`config.mk`:
```
export PLATFORM = ihp-sg13g2
export DESIGN_NAME = fft_mem_sequencer_flat
export DESIGN_NICKNAME = d
export VERILOG_FILES = /design/src/rtl/fft_ctrl_pkg.sv /design/src/rtl/fft_mem_sequencer_if.sv /design/src/rtl/addr_delay_line.sv /design/src/rtl/fft_mem_sequencer.sv /design/src/flat_wrapper.sv
export SDC_FILE = /design/constraint.sdc
export NUM_CORES = 1
export LEC_CHECK = 0
export ABC_AREA = 1
export CORE_ASPECT_RATIO = 1.25
export CORE_MARGIN = 20
export CORE_UTILIZATION = 48
export CTS_BUF_LIST = sg13g2_buf_8 sg13g2_buf_16
export CTS_CLUSTER_SIZE = 8
export DETAILED_ROUTE_END_ITERATION = 8
export DONT_BUFFER_PORTS = 1
export PLACE_DENSITY = 0.66
export SLEW_MARGIN = 20
export SYNTH_ARGS = -nofsm -noshare
export SYNTH_HDL_FRONTEND = slang
export SYNTH_SLANG_ARGS = --single-unit
```
`constraint.sdc`:
```
create_clock -name clk -period 2.1 [get_ports clk]
set_input_delay 0.315 -clock clk [delete_from_list [all_inputs] [get_ports clk]]
set_output_delay 0.315 -clock clk [all_outputs]
set_load 0.01 [all_outputs]
```
`src/rtl/fft_ctrl_pkg.sv`:
```
// Shared types and helpers for the FFT RAM sequencer: FSM state encoding and bit reversal.
// Pure declarations: no clocked logic, no latency and no backpressure.
package fft_ctrl_pkg;

    localparam int MAX_ADDR_W = 16;
    localparam int MAX_IDX_W  = $clog2(MAX_ADDR_W);

    typedef enum logic [2:0] {
        IDLE,
        LOAD,
        COMPUTE,
        DRAIN,
        UNLOAD,
        DONE
    } seq_state_e;

    // Reverses the low w bits of v; bits at and above w come back as zero.
    function automatic logic [MAX_ADDR_W-1:0] bitrev(input logic [MAX_ADDR_W-1:0] v, input int w);
        logic [MAX_ADDR_W-1:0] r;
        r = '0;
        for (int i = 0; i < MAX_ADDR_W; i++) begin
            if (i < w) r[MAX_IDX_W'(w - 1 - i)] = v[MAX_IDX_W'(i)];
        end
        return r;
    endfunction

endpackage

```
`src/rtl/fft_mem_sequencer_if.sv`:
```
// Sequencer-side bundle: sample load handshake, RAM read/write ports, twiddle/stage and unload handshake.
// master = sequencer (drives addresses and status); slave = source, RAM, butterfly and sink side.
interface fft_mem_sequencer_if #(
    parameter int ADDR_W  = 4,
    parameter int STAGE_W = 2
);
    logic              start;
    logic              busy;
    logic              done;
    logic              ld_valid;
    logic              ld_ready;
    logic [ADDR_W-1:0] rd_addr;
    logic              rd_valid;
    logic              rd_is_b;
    logic [ADDR_W-2:0] tw_idx;
    logic [STAGE_W-1:0] stage;
    logic [ADDR_W-1:0] wr_addr;
    logic              wr_en;
    logic              ram_sel;
    logic              out_valid;
    logic              out_ready;

    modport master (
        input  start, ld_valid, out_ready,
        output busy, done, ld_ready, rd_addr, rd_valid, rd_is_b, tw_idx,
               stage, wr_addr, wr_en, ram_sel, out_valid
    );

    modport slave (
        output start, ld_valid, out_ready,
        input  busy, done, ld_ready, rd_addr, rd_valid, rd_is_b, tw_idx,
               stage, wr_addr, wr_en, ram_sel, out_valid
    );
endinterface

```
`src/rtl/addr_delay_line.sv`:
```
// Fixed-depth shift register matching read-address/valid to the butterfly pipeline; sync clear.
// Latency DEPTH cycles; no backpressure, shifts every cycle.
module addr_delay_line #(
    parameter int DEPTH = 3,
    parameter int WIDTH = 5
) (
    input  logic             clk,
    input  logic             rst,
    input  logic [WIDTH-1:0] d_i,
    output logic [WIDTH-1:0] q_o
);

    logic [WIDTH-1:0] sr_q [DEPTH];
    logic [WIDTH-1:0] sr_d [DEPTH];

    always_comb begin
        sr_d[0] = d_i;
        for (int i = 1; i < DEPTH; i++) sr_d[i] = sr_q[i-1];
    end

    always_ff @(posedge clk) begin
        if (rst) begin
            for (int i = 0; i < DEPTH; i++) sr_q[i] <= '0;
        end else begin
            for (int i = 0; i < DEPTH; i++) sr_q[i] <= sr_d[i];
        end
    end

    assign q_o = sr_q[DEPTH-1];

endmodule

```
`src/rtl/fft_mem_sequencer.sv`:
```
// In-place radix-2 DIT FFT RAM sequencer: bit-reversed load, log2(N) stages, optional unload (FFT_SEQ_UNLOAD_EN).
// Stage = N reads + BFLY_LAT drain cycles; write-back trails reads by BFLY_LAT; only ld_valid/out_ready stall.
module fft_mem_sequencer
    import fft_ctrl_pkg::*;
#(
    parameter int N_POINTS = 16,
    parameter int BFLY_LAT = 3
) (
    input  logic clk,
    input  logic rst,
    fft_mem_sequencer_if.master bus
);

    localparam int ADDR_W  = $clog2(N_POINTS);
    localparam int STAGE_W = $clog2(ADDR_W);
    localparam int DR_W    = $clog2(BFLY_LAT + 1);
    localparam logic [ADDR_W-1:0]  CNT_LAST   = ADDR_W'(N_POINTS - 1);
    localparam logic [STAGE_W-1:0] STAGE_LAST = STAGE_W'(ADDR_W - 1);
    localparam logic [DR_W-1:0]    DRAIN_LAST = DR_W'(BFLY_LAT - 1);

    seq_state_e         state_q, state_d;
    logic [ADDR_W-1:0]  ld_cnt_q, ld_cnt_d;
    logic [ADDR_W-1:0]  rd_cnt_q, rd_cnt_d;
    logic [DR_W-1:0]    dr_cnt_q, dr_cnt_d;
    logic [STAGE_W-1:0] stage_q, stage_d;

    logic [ADDR_W-1:0]  k_w, span_w, mask_w, op_a_w, op_b_w, rd_addr_w, ld_addr_w;
    logic [ADDR_W-2:0]  tw_w;
    logic [STAGE_W:0]   stage_p1_w;
    logic               rd_valid_w;
    logic [ADDR_W:0]    dl_q;

`ifdef FFT_SEQ_UNLOAD_EN
    logic [ADDR_W-1:0]  out_cnt_q, out_cnt_d;
`else
    logic               unused_out_ready;
    assign unused_out_ready = bus.out_ready;
`endif

    always_ff @(posedge clk) begin
        if (rst) begin
            state_q  <= IDLE;
            ld_cnt_q <= '0;
            rd_cnt_q <= '0;
            dr_cnt_q <= '0;
            stage_q  <= '0;
`ifdef FFT_SEQ_UNLOAD_EN
            out_cnt_q <= '0;
`endif
        end else begin
            state_q  <= state_d;
            ld_cnt_q <= ld_cnt_d;
            rd_cnt_q <= rd_cnt_d;
            dr_cnt_q <= dr_cnt_d;
            stage_q  <= stage_d;
`ifdef FFT_SEQ_UNLOAD_EN
            out_cnt_q <= out_cnt_d;
`endif
        end
    end

    always_comb begin
        state_d  = state_q;
        ld_cnt_d = ld_cnt_q;
        rd_cnt_d = rd_cnt_q;
        dr_cnt_d = dr_cnt_q;
        stage_d  = stage_q;
`ifdef FFT_SEQ_UNLOAD_EN
        out_cnt_d = out_cnt_q;
`endif
        case (state_q)
            IDLE: begin
                if (bus.start) state_d = LOAD;
            end
            LOAD: begin
                if (bus.ld_valid) begin
                    if (ld_cnt_q == CNT_LAST) begin
                        ld_cnt_d = '0;
                        state_d  = COMPUTE;
                    end else begin
                        ld_cnt_d = ld_cnt_q + ADDR_W'(1);
                    end
                end
            end
            COMPUTE: begin
                if (rd_cnt_q == CNT_LAST) begin
                    rd_cnt_d = '0;
                    state_d  = DRAIN;
                end else begin
                    rd_cnt_d = rd_cnt_q + ADDR_W'(1);
                end
            end
            DRAIN: begin
                if (dr_cnt_q == DRAIN_LAST) begin
                    dr_cnt_d = '0;
                    if (stage_q == STAGE_LAST) begin
                        stage_d = '0;
`ifdef FFT_SEQ_UNLOAD_EN
                        state_d = UNLOAD;
`else
                        state_d = DONE;
`endif
                    end else begin
                        stage_d = stage_q + STAGE_W'(1);
                        state_d = COMPUTE;
                    end
                end else begin
                    dr_cnt_d = dr_cnt_q + DR_W'(1);
                end
            end
`ifdef FFT_SEQ_UNLOAD_EN
            UNLOAD: begin
                if (bus.out_ready) begin
                    if (out_cnt_q == CNT_LAST) begin
                        out_cnt_d = '0;
                        state_d   = DONE;
                    end else begin
                        out_cnt_d = out_cnt_q + ADDR_W'(1);
                    end
                end
            end
`endif
            DONE:    state_d = IDLE;
            default: state_d = IDLE;
        endcase
    end

    // Pair index k = rd_cnt/2; the low bit of rd_cnt selects the a or b leg.
    always_comb begin
        k_w        = {1'b0, rd_cnt_q[ADDR_W-1:1]};
        span_w     = ADDR_W'(1) << stage_q;
        mask_w     = span_w - ADDR_W'(1);
        stage_p1_w = {1'b0, stage_q} + (STAGE_W+1)'(1);
        op_a_w     = ((k_w >> stage_q) << stage_p1_w) | (k_w & mask_w);
        op_b_w     = op_a_w | span_w;
        tw_w       = (ADDR_W-1)'((k_w & mask_w) << (ADDR_W - 1 - int'(stage_q)));
    end

    always_comb begin
        rd_valid_w = (state_q == COMPUTE);
        rd_addr_w  = '0;
        if (rd_valid_w) begin
            rd_addr_w = rd_cnt_q[0] ? op_b_w : op_a_w;
        end
`ifdef FFT_SEQ_UNLOAD_EN
        else if (state_q == UNLOAD) begin
            rd_addr_w = out_cnt_q;
        end
`endif
    end

    assign ld_addr_w = ADDR_W'(bitrev(MAX_ADDR_W'(ld_cnt_q), ADDR_W));

    addr_delay_line #(
        .DEPTH (BFLY_LAT),
        .WIDTH (ADDR_W + 1)
    ) u_addr_dly (
        .clk (clk),
        .rst (rst),
        .d_i ({rd_addr_w, rd_valid_w}),
        .q_o (dl_q)
    );

    assign bus.busy     = (state_q != IDLE);
    assign bus.ram_sel  = (state_q != IDLE);
    assign bus.done     = (state_q == DONE);
    assign bus.ld_ready = (state_q == LOAD);
    assign bus.rd_addr  = rd_addr_w;
    assign bus.rd_valid = rd_valid_w;
    assign bus.rd_is_b  = rd_valid_w & rd_cnt_q[0];
    assign bus.tw_idx   = rd_valid_w ? tw_w : '0;
    assign bus.stage    = stage_q;
    // Loading owns the write port; otherwise it belongs to the delayed butterfly write-back.
    assign bus.wr_addr  = (state_q == LOAD) ? ld_addr_w : dl_q[ADDR_W:1];
    assign bus.wr_en    = (state_q == LOAD) ? bus.ld_valid : dl_q[0];
`ifdef FFT_SEQ_UNLOAD_EN
    assign bus.out_valid = (state_q == UNLOAD);
`else
    assign bus.out_valid = 1'b0;
`endif

endmodule
```
`src/flat_wrapper.sv`:
```
// flat-port wrapper written by rule: the top's interface ports become plain ports
module fft_mem_sequencer_flat import fft_ctrl_pkg::*;
#(
    parameter int N_POINTS = 16,
    parameter int BFLY_LAT = 3
)
  (clk, rst, bus_start, bus_ld_valid, bus_out_ready, bus_busy, bus_done, bus_ld_ready, bus_rd_addr, bus_rd_valid, bus_rd_is_b, bus_tw_idx, bus_stage, bus_wr_addr, bus_wr_en, bus_ram_sel, bus_out_valid);
  fft_mem_sequencer_if bus_i ();
  input  logic clk;
  input  logic rst;
  input wire logic [$bits(bus_i.start)-1:0] bus_start;
  input wire logic [$bits(bus_i.ld_valid)-1:0] bus_ld_valid;
  input wire logic [$bits(bus_i.out_ready)-1:0] bus_out_ready;
  output wire logic [$bits(bus_i.busy)-1:0] bus_busy;
  output wire logic [$bits(bus_i.done)-1:0] bus_done;
  output wire logic [$bits(bus_i.ld_ready)-1:0] bus_ld_ready;
  output wire logic [$bits(bus_i.rd_addr)-1:0] bus_rd_addr;
  output wire logic [$bits(bus_i.rd_valid)-1:0] bus_rd_valid;
  output wire logic [$bits(bus_i.rd_is_b)-1:0] bus_rd_is_b;
  output wire logic [$bits(bus_i.tw_idx)-1:0] bus_tw_idx;
  output wire logic [$bits(bus_i.stage)-1:0] bus_stage;
  output wire logic [$bits(bus_i.wr_addr)-1:0] bus_wr_addr;
  output wire logic [$bits(bus_i.wr_en)-1:0] bus_wr_en;
  output wire logic [$bits(bus_i.ram_sel)-1:0] bus_ram_sel;
  output wire logic [$bits(bus_i.out_valid)-1:0] bus_out_valid;
  assign bus_i.start = bus_start;
  assign bus_i.ld_valid = bus_ld_valid;
  assign bus_i.out_ready = bus_out_ready;
  assign bus_busy = bus_i.busy;
  assign bus_done = bus_i.done;
  assign bus_ld_ready = bus_i.ld_ready;
  assign bus_rd_addr = bus_i.rd_addr;
  assign bus_rd_valid = bus_i.rd_valid;
  assign bus_rd_is_b = bus_i.rd_is_b;
  assign bus_tw_idx = bus_i.tw_idx;
  assign bus_stage = bus_i.stage;
  assign bus_wr_addr = bus_i.wr_addr;
  assign bus_wr_en = bus_i.wr_en;
  assign bus_ram_sel = bus_i.ram_sel;
  assign bus_out_valid = bus_i.out_valid;
  fft_mem_sequencer #(.N_POINTS(N_POINTS), .BFLY_LAT(BFLY_LAT)) u_core (.clk(clk), .rst(rst), .bus(bus_i));
endmodule
```
# Yosys cells after proc, flatten, opt, wreduce, memory -nomap -nowiden
# Memories as Yosys holds them, arrays and structs flattened.
# Cells that the tools add are included.
[totals]
memories = 1
ram_bits = 15
register_bits = 15
inputBits = 5
output_inout_bits = 21
[mem_list]
columns = ["memory", "depth", "word_bits", "rd", "rd_clocked_by_memory_dff", "wr", "line", "text"]
rows = [
  ["u_core.u_addr_dly.sr_q", 3, 5, 3, 0, 3, "addr_delay_line.sv:13", "logic [WIDTH-1:0] sr_q [DEPTH];"],
]
[classes]
add_sub_neg = 7
n_bitwise = 7
shift = 4
reduce_logical = 5
n_eq_ne = 13
muxes = 22
[op_table]
columns = ["cell", "count"]
rows = [
  ["$shl A4 B32 Y3", 1],
  ["$mux W3", 7],
  ["$mux W4", 5],
  ["$mux W5", 3],
  ["$pmux W3 S4", 1],
  ["$add A4 B1 Y4 const B", 2],
  ["$eq A4 B4 Y1 const B", 2],
  ["$or A4 B4 Y4", 2],
  ["$eq A3 B2 Y1 const B", 2],
  ["$ne A2 B2 Y1 const B", 3],
  ["$reduce_and A5 Y1", 1],
  ["$add A2 B1 Y2 const B", 2],
  ["$and A3 B4 Y4", 1],
  ["$eq A2 B2 Y1 const B", 2],
  ["$mux W1", 4],
  ["$mux W2", 2],
  ["$ne A2 B1 Y1 const B", 2],
  ["$reduce_and A2 Y1", 2],
  ["$shl A1 B2 Y4 const A", 1],
  ["$shl A4 B3 Y4", 1],
  ["$shr A3 B2 Y4", 1],
  ["$sub A4 B1 Y4 const B", 1],
  ["$add A2 B1 Y3 const B", 1],
  ["$eq A3 B1 Y1 const B", 1],
  ["other kinds (6)", 8],
]

# Logic depth before layout (Yosys ltp)
# Gate-level depths: netlist of the first run.
[logic_depth]
ltp_word = 8
ltp_mapped = 9
depth_no_buf = 9

# Hierarchy
# A second synthesis of the first run with hierarchy kept.
[unflattened]
hier_cells = 186
hier_area_um2 = 2786.9
[modules_own_cells]
columns = ["module", "cells_each", "instances", "area_each_um2"]
rows = [
  ["fft_mem_sequencer", 139, 1, 1772.6],
  ["addr_delay_line", 47, 1, 1014.2],
]

# Worst setup path after synthesis of the first run
# No wires, ideal clock.
[synth_timing]
path_kind = "register to output"
from = "register u_core.state_q[1]"
to = "output port bus_rd_addr[0]"
path_slack_ps = 938
stages_incl_launch_ff = 8
required_ps = 1785
n_path_buf = 1
t_arrival_ps = 847
cell_sequence = "dfrbpq_1 -> inv_2 -> nor3_2 -> nand2_1 -> inv_2 -> nand2_1 -> nand2_1 -> buf_1"
[synth_lines]
columns = ["item", "line", "text"]
rows = [
  ["start: declaration", "fft_mem_sequencer.sv:21", "seq_state_e state_q, state_d;"],
  ["start signal: assignment", "fft_mem_sequencer.sv:51", "state_q <= state_d;"],
  ["end: declaration", "flat_wrapper.sv:17", "output wire logic [$bits(bus_i.rd_addr)-1:0] bus_rd_addr;"],
]

# Worst setup path after layout of the first run
[layout_timing]
from = "register u_core.state_q[1]"
to = "output port bus_rd_addr[0]"
[layout_between]
elab_chain_cells = 2
[layout_rtl]
columns = ["item", "line", "text"]
rows = [
  ["$eq A3 B2 Y1", "fft_mem_sequencer.sv:140", "rd_valid_w = (state_q == COMPUTE);"],
  ["net bus_rd_valid", "flat_wrapper.sv:18", "output wire logic [$bits(bus_i.rd_valid)-1:0] bus_rd_valid;"],
  ["$mux W4", "fft_mem_sequencer.sv:142", "if (rd_valid_w) begin"],
]
# The timed path passes the listed nets, and every way through them passes these cells.

==> results of run 1 <==
## cell usage in the layout, fill, tap and decap left out
cell / synthesis / layout
a221oi_1: 3 / 3
nor3_2: 3 / 3
tielo: 1 / 1
nand2_1: 17 / 17
inv_1: 16 / 18
dfrbpq_1: 30 / 30
inv_4: 3 / 3
nor2b_1: 15 / 15
mux2_2: 2 / 2
and2_2: 1 / 1
nor2_2: 4 / 4
buf_8: 0 / 9
nor3_1: 13 / 13
buf_1: 9 / 1
o21ai_1: 6 / 6
inv_2: 3 / 3
a21o_1: 1 / 1
nand2_2: 2 / 2
nand4_1: 1 / 1
nor2_1: 27 / 27
nand2b_1: 1 / 1
nand3_1: 3 / 3
nor2b_2: 1 / 1
and2_1: 2 / 2
tiehi: 1 / 30
a21oi_1: 10 / 10
## critical path: stages (launching register included)
cell	delay, ns
dfrbpq_1	0.24
inv_2	0.07
nor3_2	0.33
nand2_1	0.13
inv_2	0.09
nand2_1	0.08
nand2_1	0.07
## worst paths after layout
path                            slack, ns  cells past startpoint                    startpoint                       endpoint
worst max-delay path                 0.62                      6             u_core.state_q[1]                 bus_rd_addr[0]
worst min-delay path                 0.21                      1                           rst  u_core.u_addr_dly.sr_q[0][14]
worst max register to register       0.95                      5             u_core.state_q[1]   u_core.u_addr_dly.sr_q[0][4]
worst min register to register       0.25                      1  u_core.u_addr_dly.sr_q[0][5]  u_core.u_addr_dly.sr_q[0][10]
## kinds of logic (layout without fill, tap and decap cells)
kind of cell | Yosys count | in the layout | share of synthesized area [%]
other | 2 | 31 | 0.536
and+or+nand+nor | 90 | 90 | 28.7
AOI/OAI and AO/OA | 20 | 20 | 7.43
buffers and inverters | 31 | 34 | 7.64
DFF | 30 | 30 | 54.3
muxes | 2 | 2 | 1.47
## cell type report
type / instances / area (um^2) / share of cell area (%)
Inverter: 22 / 142 / 4.59
Clock inverter: 2 / 10.9 / 0.353
Clock buffer: 9 / 212 / 6.88
Tie cell: 31 / 225 / 7.29
Sequential cell: 30 / 1470 / 47.6
Timing Repair Buffer: 1 / 7.26 / 0.235
Multi-Input combinational cell: 112 / 1020 / 33.0
## registers in the layout, indices dropped and copies added, names as in the netlist
register and flops:
u_core.state_q 3, u_core.u_addr_dly.sr_q 15, u_core.bus.stage 2, u_core.dr_cnt_q 2, u_core.ld_cnt_q 4, u_core.rd_cnt_q 4
## stage by stage
step	total power, mW	instances	area (um^2)	hold slack [ns]
final	1.55	207	3080	0.207
after global routing	1.62	207	3080	0.201
after CTS	1.57	207	3080	0.210
after detailed placement	1.08	196	2860	0.246
after global placement	1.07	196	2860	0.245
after floorplan	1.04	204	2920	0.246
## power breakdown
group          internal (mW)  switching, mW  total [mW]
combinational         0.0704          0.140       0.210
clock                  0.316          0.161       0.477
sequential             0.837         0.0298       0.866
total                   1.22          0.331        1.55
## metal layers
metal	vias up	global-route usage (%)
Metal3	18	6.74
Metal2	441	11.8
Metal4	0	0.247
Metal1	609	-
Metal5	-	0
==> impl_metrics.json, run 1 <==
{
  "fillers": 306,
  "drive_gt1_share_pct": 13.5,
  "cap_violations": 0,
  "status": "finished, final reports clean",
  "place.gp.congestion": 0.511,
  "area_delta_synth_final_pct": 13.9,
  "grt_usage_pct": 4.57,
  "fp.dieArea_um2": 13300,
  "tap_cells": 0,
  "fp-row-count": 21,
  "avgRoutedWirePerCell_um": 19.8,
  "cts.sinks": 30,
  "post-route-util_pct": 58.2,
  "num_vias": 1068,
  "min_period_ns": 1.48,
  "wl_metal2_um": 2270,
  "yosysMostFrequentCell": "dfrbpq_1",
  "grt_pass1_vias": 1019,
  "cp-end-kind": "output port",
  "clk_latency_ns": 0.16,
  "setup_viol": 0,
  "first_pass_iters": 4,
  "ys_types": 25,
  "power_leakage_nw": 148,
  "synth_area_leader_cell": "dfrbpq_1",
  "drt_wl_total_um": 4100,
  "synth_warnings": 2,
  "grt_max_degree": 26,
  "rsz0062_at_grt": "false",
  "worst_slew_pin_slew_ns": 0.403,
  "clk_pin_slew_worst_paths_ns": 0.02,
  "overflow": 0,
  "powerDensity_nw_per_um2": 504,
  "cts.htree.levels": 3,
  "drt_iter0_drc": 59,
  "avgSynthCellArea_um2": 15.5,
  "tns_ns": 0,
  "hold_viol": 0,
  "final_max_slew_viol_count": 0,
  "nets": 212,
  "yosysSeqAreaShare_pct": 54.3,
  "cts_hold_buffers": 0,
  "metal4RoutedLength_um": 122,
  "synth_top_area_share_pct": 54.3,
  "max-slew-margin-rel_pct": 83.9,
  "drv_fanout": 0,
  "core_area_um2": 5300,
  "clockBufferDepth": 2,
  "ys_ff_latch": 30,
  "skew_ns": 0.00315,
  "ios": 26,
  "highest_layer": "Metal4",
  "ir_drop_mv": 1.49,
  "port_buffers": 0,
  "cts-buffers-inserted": 9,
  "drt-vias-per-instance": 5.16,
  "cp.required_ns": 1.78,
  "start_util_pct": 51.1,
  "ant_nets": 0,
  "worstSetupPathType": "reg2out",
  "cts_setup_buffers": 0,
  "routed-wl-metal3_um": 1700,
  "fmax_mhz": 676,
  "antenna_found_initial": 0,
  "mappedNetlistArea_um2": 2710,
  "dp_hpwl_um": 3150,
  "pre_cts_slack_ns": 0.782,
  "fin_crit_sh_pct": 70.4,
  "synthTopCellsByCount": "dfrbpq_1, nor2_1, nand2_1",
  "cts-resized-gates": 0,
  "antenna_cells": 0,
  "startpoint_type": "flop",
  "syn_inst": 175,
  "hold_class": "in2reg",
  "die_h_um": 124,
  "drcViolationCount": 0,
  "cts_tree": "done",
  "synth.area.top_cells": "dfrbpq_1, nor2_1, nor2b_1",
  "cts-root-buf": "buf_8",
  "synth-main-ff-cell": "dfrbpq_1",
  "arrival_ns": 1.16,
  "die_w_um": 107,
  "grt_pass1_wl_um": 6420,
  "cp_max_fo": 8,
  "setup_ws_ns": 0.621
}
Power figures use the tool's default switching activity.
==> inputs of run 2 (changes only) <==
--- a/config.mk
+++ b/config.mk
@@ -5,7 +5,7 @@
 export SDC_FILE = /design/constraint.sdc
 export NUM_CORES = 1
 export LEC_CHECK = 0
-export ABC_AREA = 1
+export ABC_AREA = 0
 export CORE_ASPECT_RATIO = 1.25
 export CORE_MARGIN = 20
 export CORE_UTILIZATION = 48
@@ -13,7 +13,7 @@
 export CTS_CLUSTER_SIZE = 8
 export DETAILED_ROUTE_END_ITERATION = 8
 export DONT_BUFFER_PORTS = 1
-export PLACE_DENSITY = 0.66
+export PLACE_DENSITY = 0.65
 export SLEW_MARGIN = 20
 export SYNTH_ARGS = -nofsm -noshare
 export SYNTH_HDL_FRONTEND = slang
==> constraint.sdc (replaced) <==
create_clock -name clk -period 1.4 [get_ports clk]
set_input_delay 0.21 -clock clk [delete_from_list [all_inputs] [get_ports clk]]
set_output_delay 0.21 -clock clk [all_outputs]
set_load 0.01 [all_outputs]
==> run 2 against run 1 <==
  * Combinational power shrank 81%
  * Critical path type unchanged
  * Worst hold slack lost 0.10 ns
  * Critical path depth shrank 3
  * Largest cell class unchanged
  * Via count is essentially flat
  * Flip-flop and latch count is the same
==> impl_metrics.json, run 2 <==
{
  "worstSetupPathType": "reg2out",
  "synthTopCellsByCount": "dfrbpq_1, nor2b_1, mux2_1",
  "cp_max_fo": 8,
  "arrival_ns": 1.05,
  "drt_iter0_drc": 47,
  "clk_pin_slew_worst_paths_ns": 0.02,
  "fillers": 309,
  "cts.sinks": 30,
  "cts_hold_buffers": 0,
  "yosysSeqAreaShare_pct": 51.1,
  "startpoint_type": "flop",
  "ios": 26,
  "final_max_slew_viol_count": 0,
  "cts_tree": "done",
  "core_area_um2": 5710,
  "grt_max_degree": 32,
  "powerDensity_nw_per_um2": 588,
  "cts.htree.levels": 3,
  "rsz0062_at_grt": "false",
  "top_regs": "u_core.u_addr_dly.sr_q: 15 flops, u_core.ld_cnt_q: 4 flops, u_core.rd_cnt_q: 4 flops",
  "avgRoutedWirePerCell_um": 21.7,
  "min_period_ns": 1.26,
  "synth_area_leader_cell": "dfrbpq_1",
  "worst_slew_pin_slew_ns": 0.225,
  "max-slew-margin-rel_pct": 91.0,
  "tns_ns": 0,
  "port_buffers": 0,
  "die_h_um": 127,
  "stdcell_count": 199,
  "clk_latency_ns": 0.16,
  "clockBufferDepth": 2,
  "fin_crit_sh_pct": 90.0,
  "cp-end-kind": "output port",
  "dp.cells": 188,
  "cts-resized-gates": 0,
  "first_pass_iters": 4,
  "antenna_cells": 0,
  "avgSynthCellArea_um2": 17.5,
  "tap_cells": 0,
  "cts-buffers-inserted": 9,
  "setup_viol": 0,
  "ant_nets": 0,
  "grt_pass1_wl_um": 7120,
  "fp.dieArea_um2": 13800,
  "start_util_pct": 50.4,
  "skew_ns": 0.00155,
  "drt-vias-per-instance": 5.37,
  "cp.required_ns": 1.19,
  "top_register": "u_core.u_addr_dly.sr_q",
  "total_power_mw": 1.91,
  "die_w_um": 109,
  "overflow": 0,
  "ys_ff_latch": 30,
  "grt_usage_pct": 4.89,
  "drcViolationCount": 0,
  "synth.area.top_cells": "dfrbpq_1, mux2_1, nor2b_1",
  "ir_drop_mv": 9.20,
  "area_delta_synth_final_pct": 13.0,
  "synth_top_area_share_pct": 51.1,
  "antenna_found_initial": 0,
  "cts_setup_buffers": 0,
  "synth-main-ff-cell": "dfrbpq_1",
  "cap_violations": 0,
  "largest_reg_flops": 15,
  "drt_wl_total_um": 4330,
  "place.gp.congestion": 0.540,
  "cts-root-buf": "buf_8",
  "reg2reg_slack_ns": 0.45,
  "power_leakage_nw": 167,
  "drive_gt1_share_pct": 9.55,
  "drv_fanout": 0,
  "yosysMostFrequentCell": "dfrbpq_1",
  "final_cell_mix": "dfrbpq_1, tiehi, nor2b_1",
  "num_vias": 1069,
  "mappedNetlistArea_um2": 2880,
  "synth_warnings": 2,
  "ys_types": 31,
  "nets": 204,
  "syn_inst": 164,
  "hold_class": "in2reg",
  "fp-row-count": 22,
  "grt_pass1_vias": 1085,
  "fmax_mhz": 794,
  "dp_hpwl_um": 3280,
  "hold_viol": 0,
  "status": "finished, final reports clean"
}
## run 2: changes by cell type in the layout (fill, tap and decap cells not counted), sizes merged, moves of 4 or more
cell | previous run | this run
buf | 10 | 17
a21oi | 10 | 6
or3 | 0 | 5
nand2 | 19 | 7
nor2 | 31 | 15
mux2 | 2 | 18
nand2b | 1 | 7
nor4 | 0 | 4
inv | 24 | 9
nor3 | 16 | 8
nor2b | 16 | 24
## run 2: layout make-up
type	instances	area, um^2	area share [%]
Multi-Input combinational cell	112	1240	38.0
Tie cell	31	225	6.92
Clock buffer	9	212	6.53
Inverter	7	38.1	1.17
Clock inverter	2	10.9	0.335
Sequential cell	30	1470	45.2
Timing Repair Buffer	8	59.9	1.84
## run 2: where the power goes
group	switching [mW]	total [mW]	internal [mW]
sequential	0.00430	1.17	1.17
combinational	0.0270	0.0393	0.0123
clock	0.229	0.703	0.474
## run 2: cell families (layout without fill, tap and decap cells)
family                 after synthesis  count (layout)  synth area share (%)
AOI/OAI and AO/OA                   13              13                  4.16
DFF                                 30              30                  51.1
and+or+nand+nor                     81              81                  27.4
buffers and inverters               20              26                  5.49
other                                2              31                 0.504
muxes                               18              18                  11.3
## run 2: path summary, 6_finish.rpt
| kind | start | to | cells past startpoint |
|---|---|---|---|
| worst max-delay path | u_core.state_q[1] | bus_wr_addr[2] | 3 |
| worst min-delay path | rst | u_core.dr_cnt_q[1] | 1 |
| worst max register to register | u_core.state_q[2] | u_core.rd_cnt_q[1] | 3 |
| worst min register to register | u_core.u_addr_dly.sr_q[0][4] | u_core.u_addr_dly.sr_q[0][9] | 1 |
## run 2: metal layers
layer | vias up | global-route usage, % | share of wire (%) | wire (um)
Metal1 | 607 | - | - | -
Metal5 | - | 0 | 0 | 0
Metal2 | 442 | 13.4 | 58 | 2490
Metal4 | 0 | 0.143 | 1.8 | 79
Metal3 | 20 | 7.01 | 41 | 1750
## run 2: critical path: stages (launching register included)
cell,delay (ns)
dfrbpq_1,0.23
nand2b_2,0.21
nor2_2,0.21
mux2_1,0.24
## run 2: metrics by stage
step	hold slack (ns)	setup WS [ns]	util, %	area [um^2]
finish	0.102	0.140	57.0	3250
global route	0.0979	0.0785	57.0	3250
CTS	0.103	0.127	57.0	3250
detailed placement	0.248	0.314	53.1	3030
global placement	0.246	0.337	53.1	3030
floorplan	0.246	0.429	-	3090
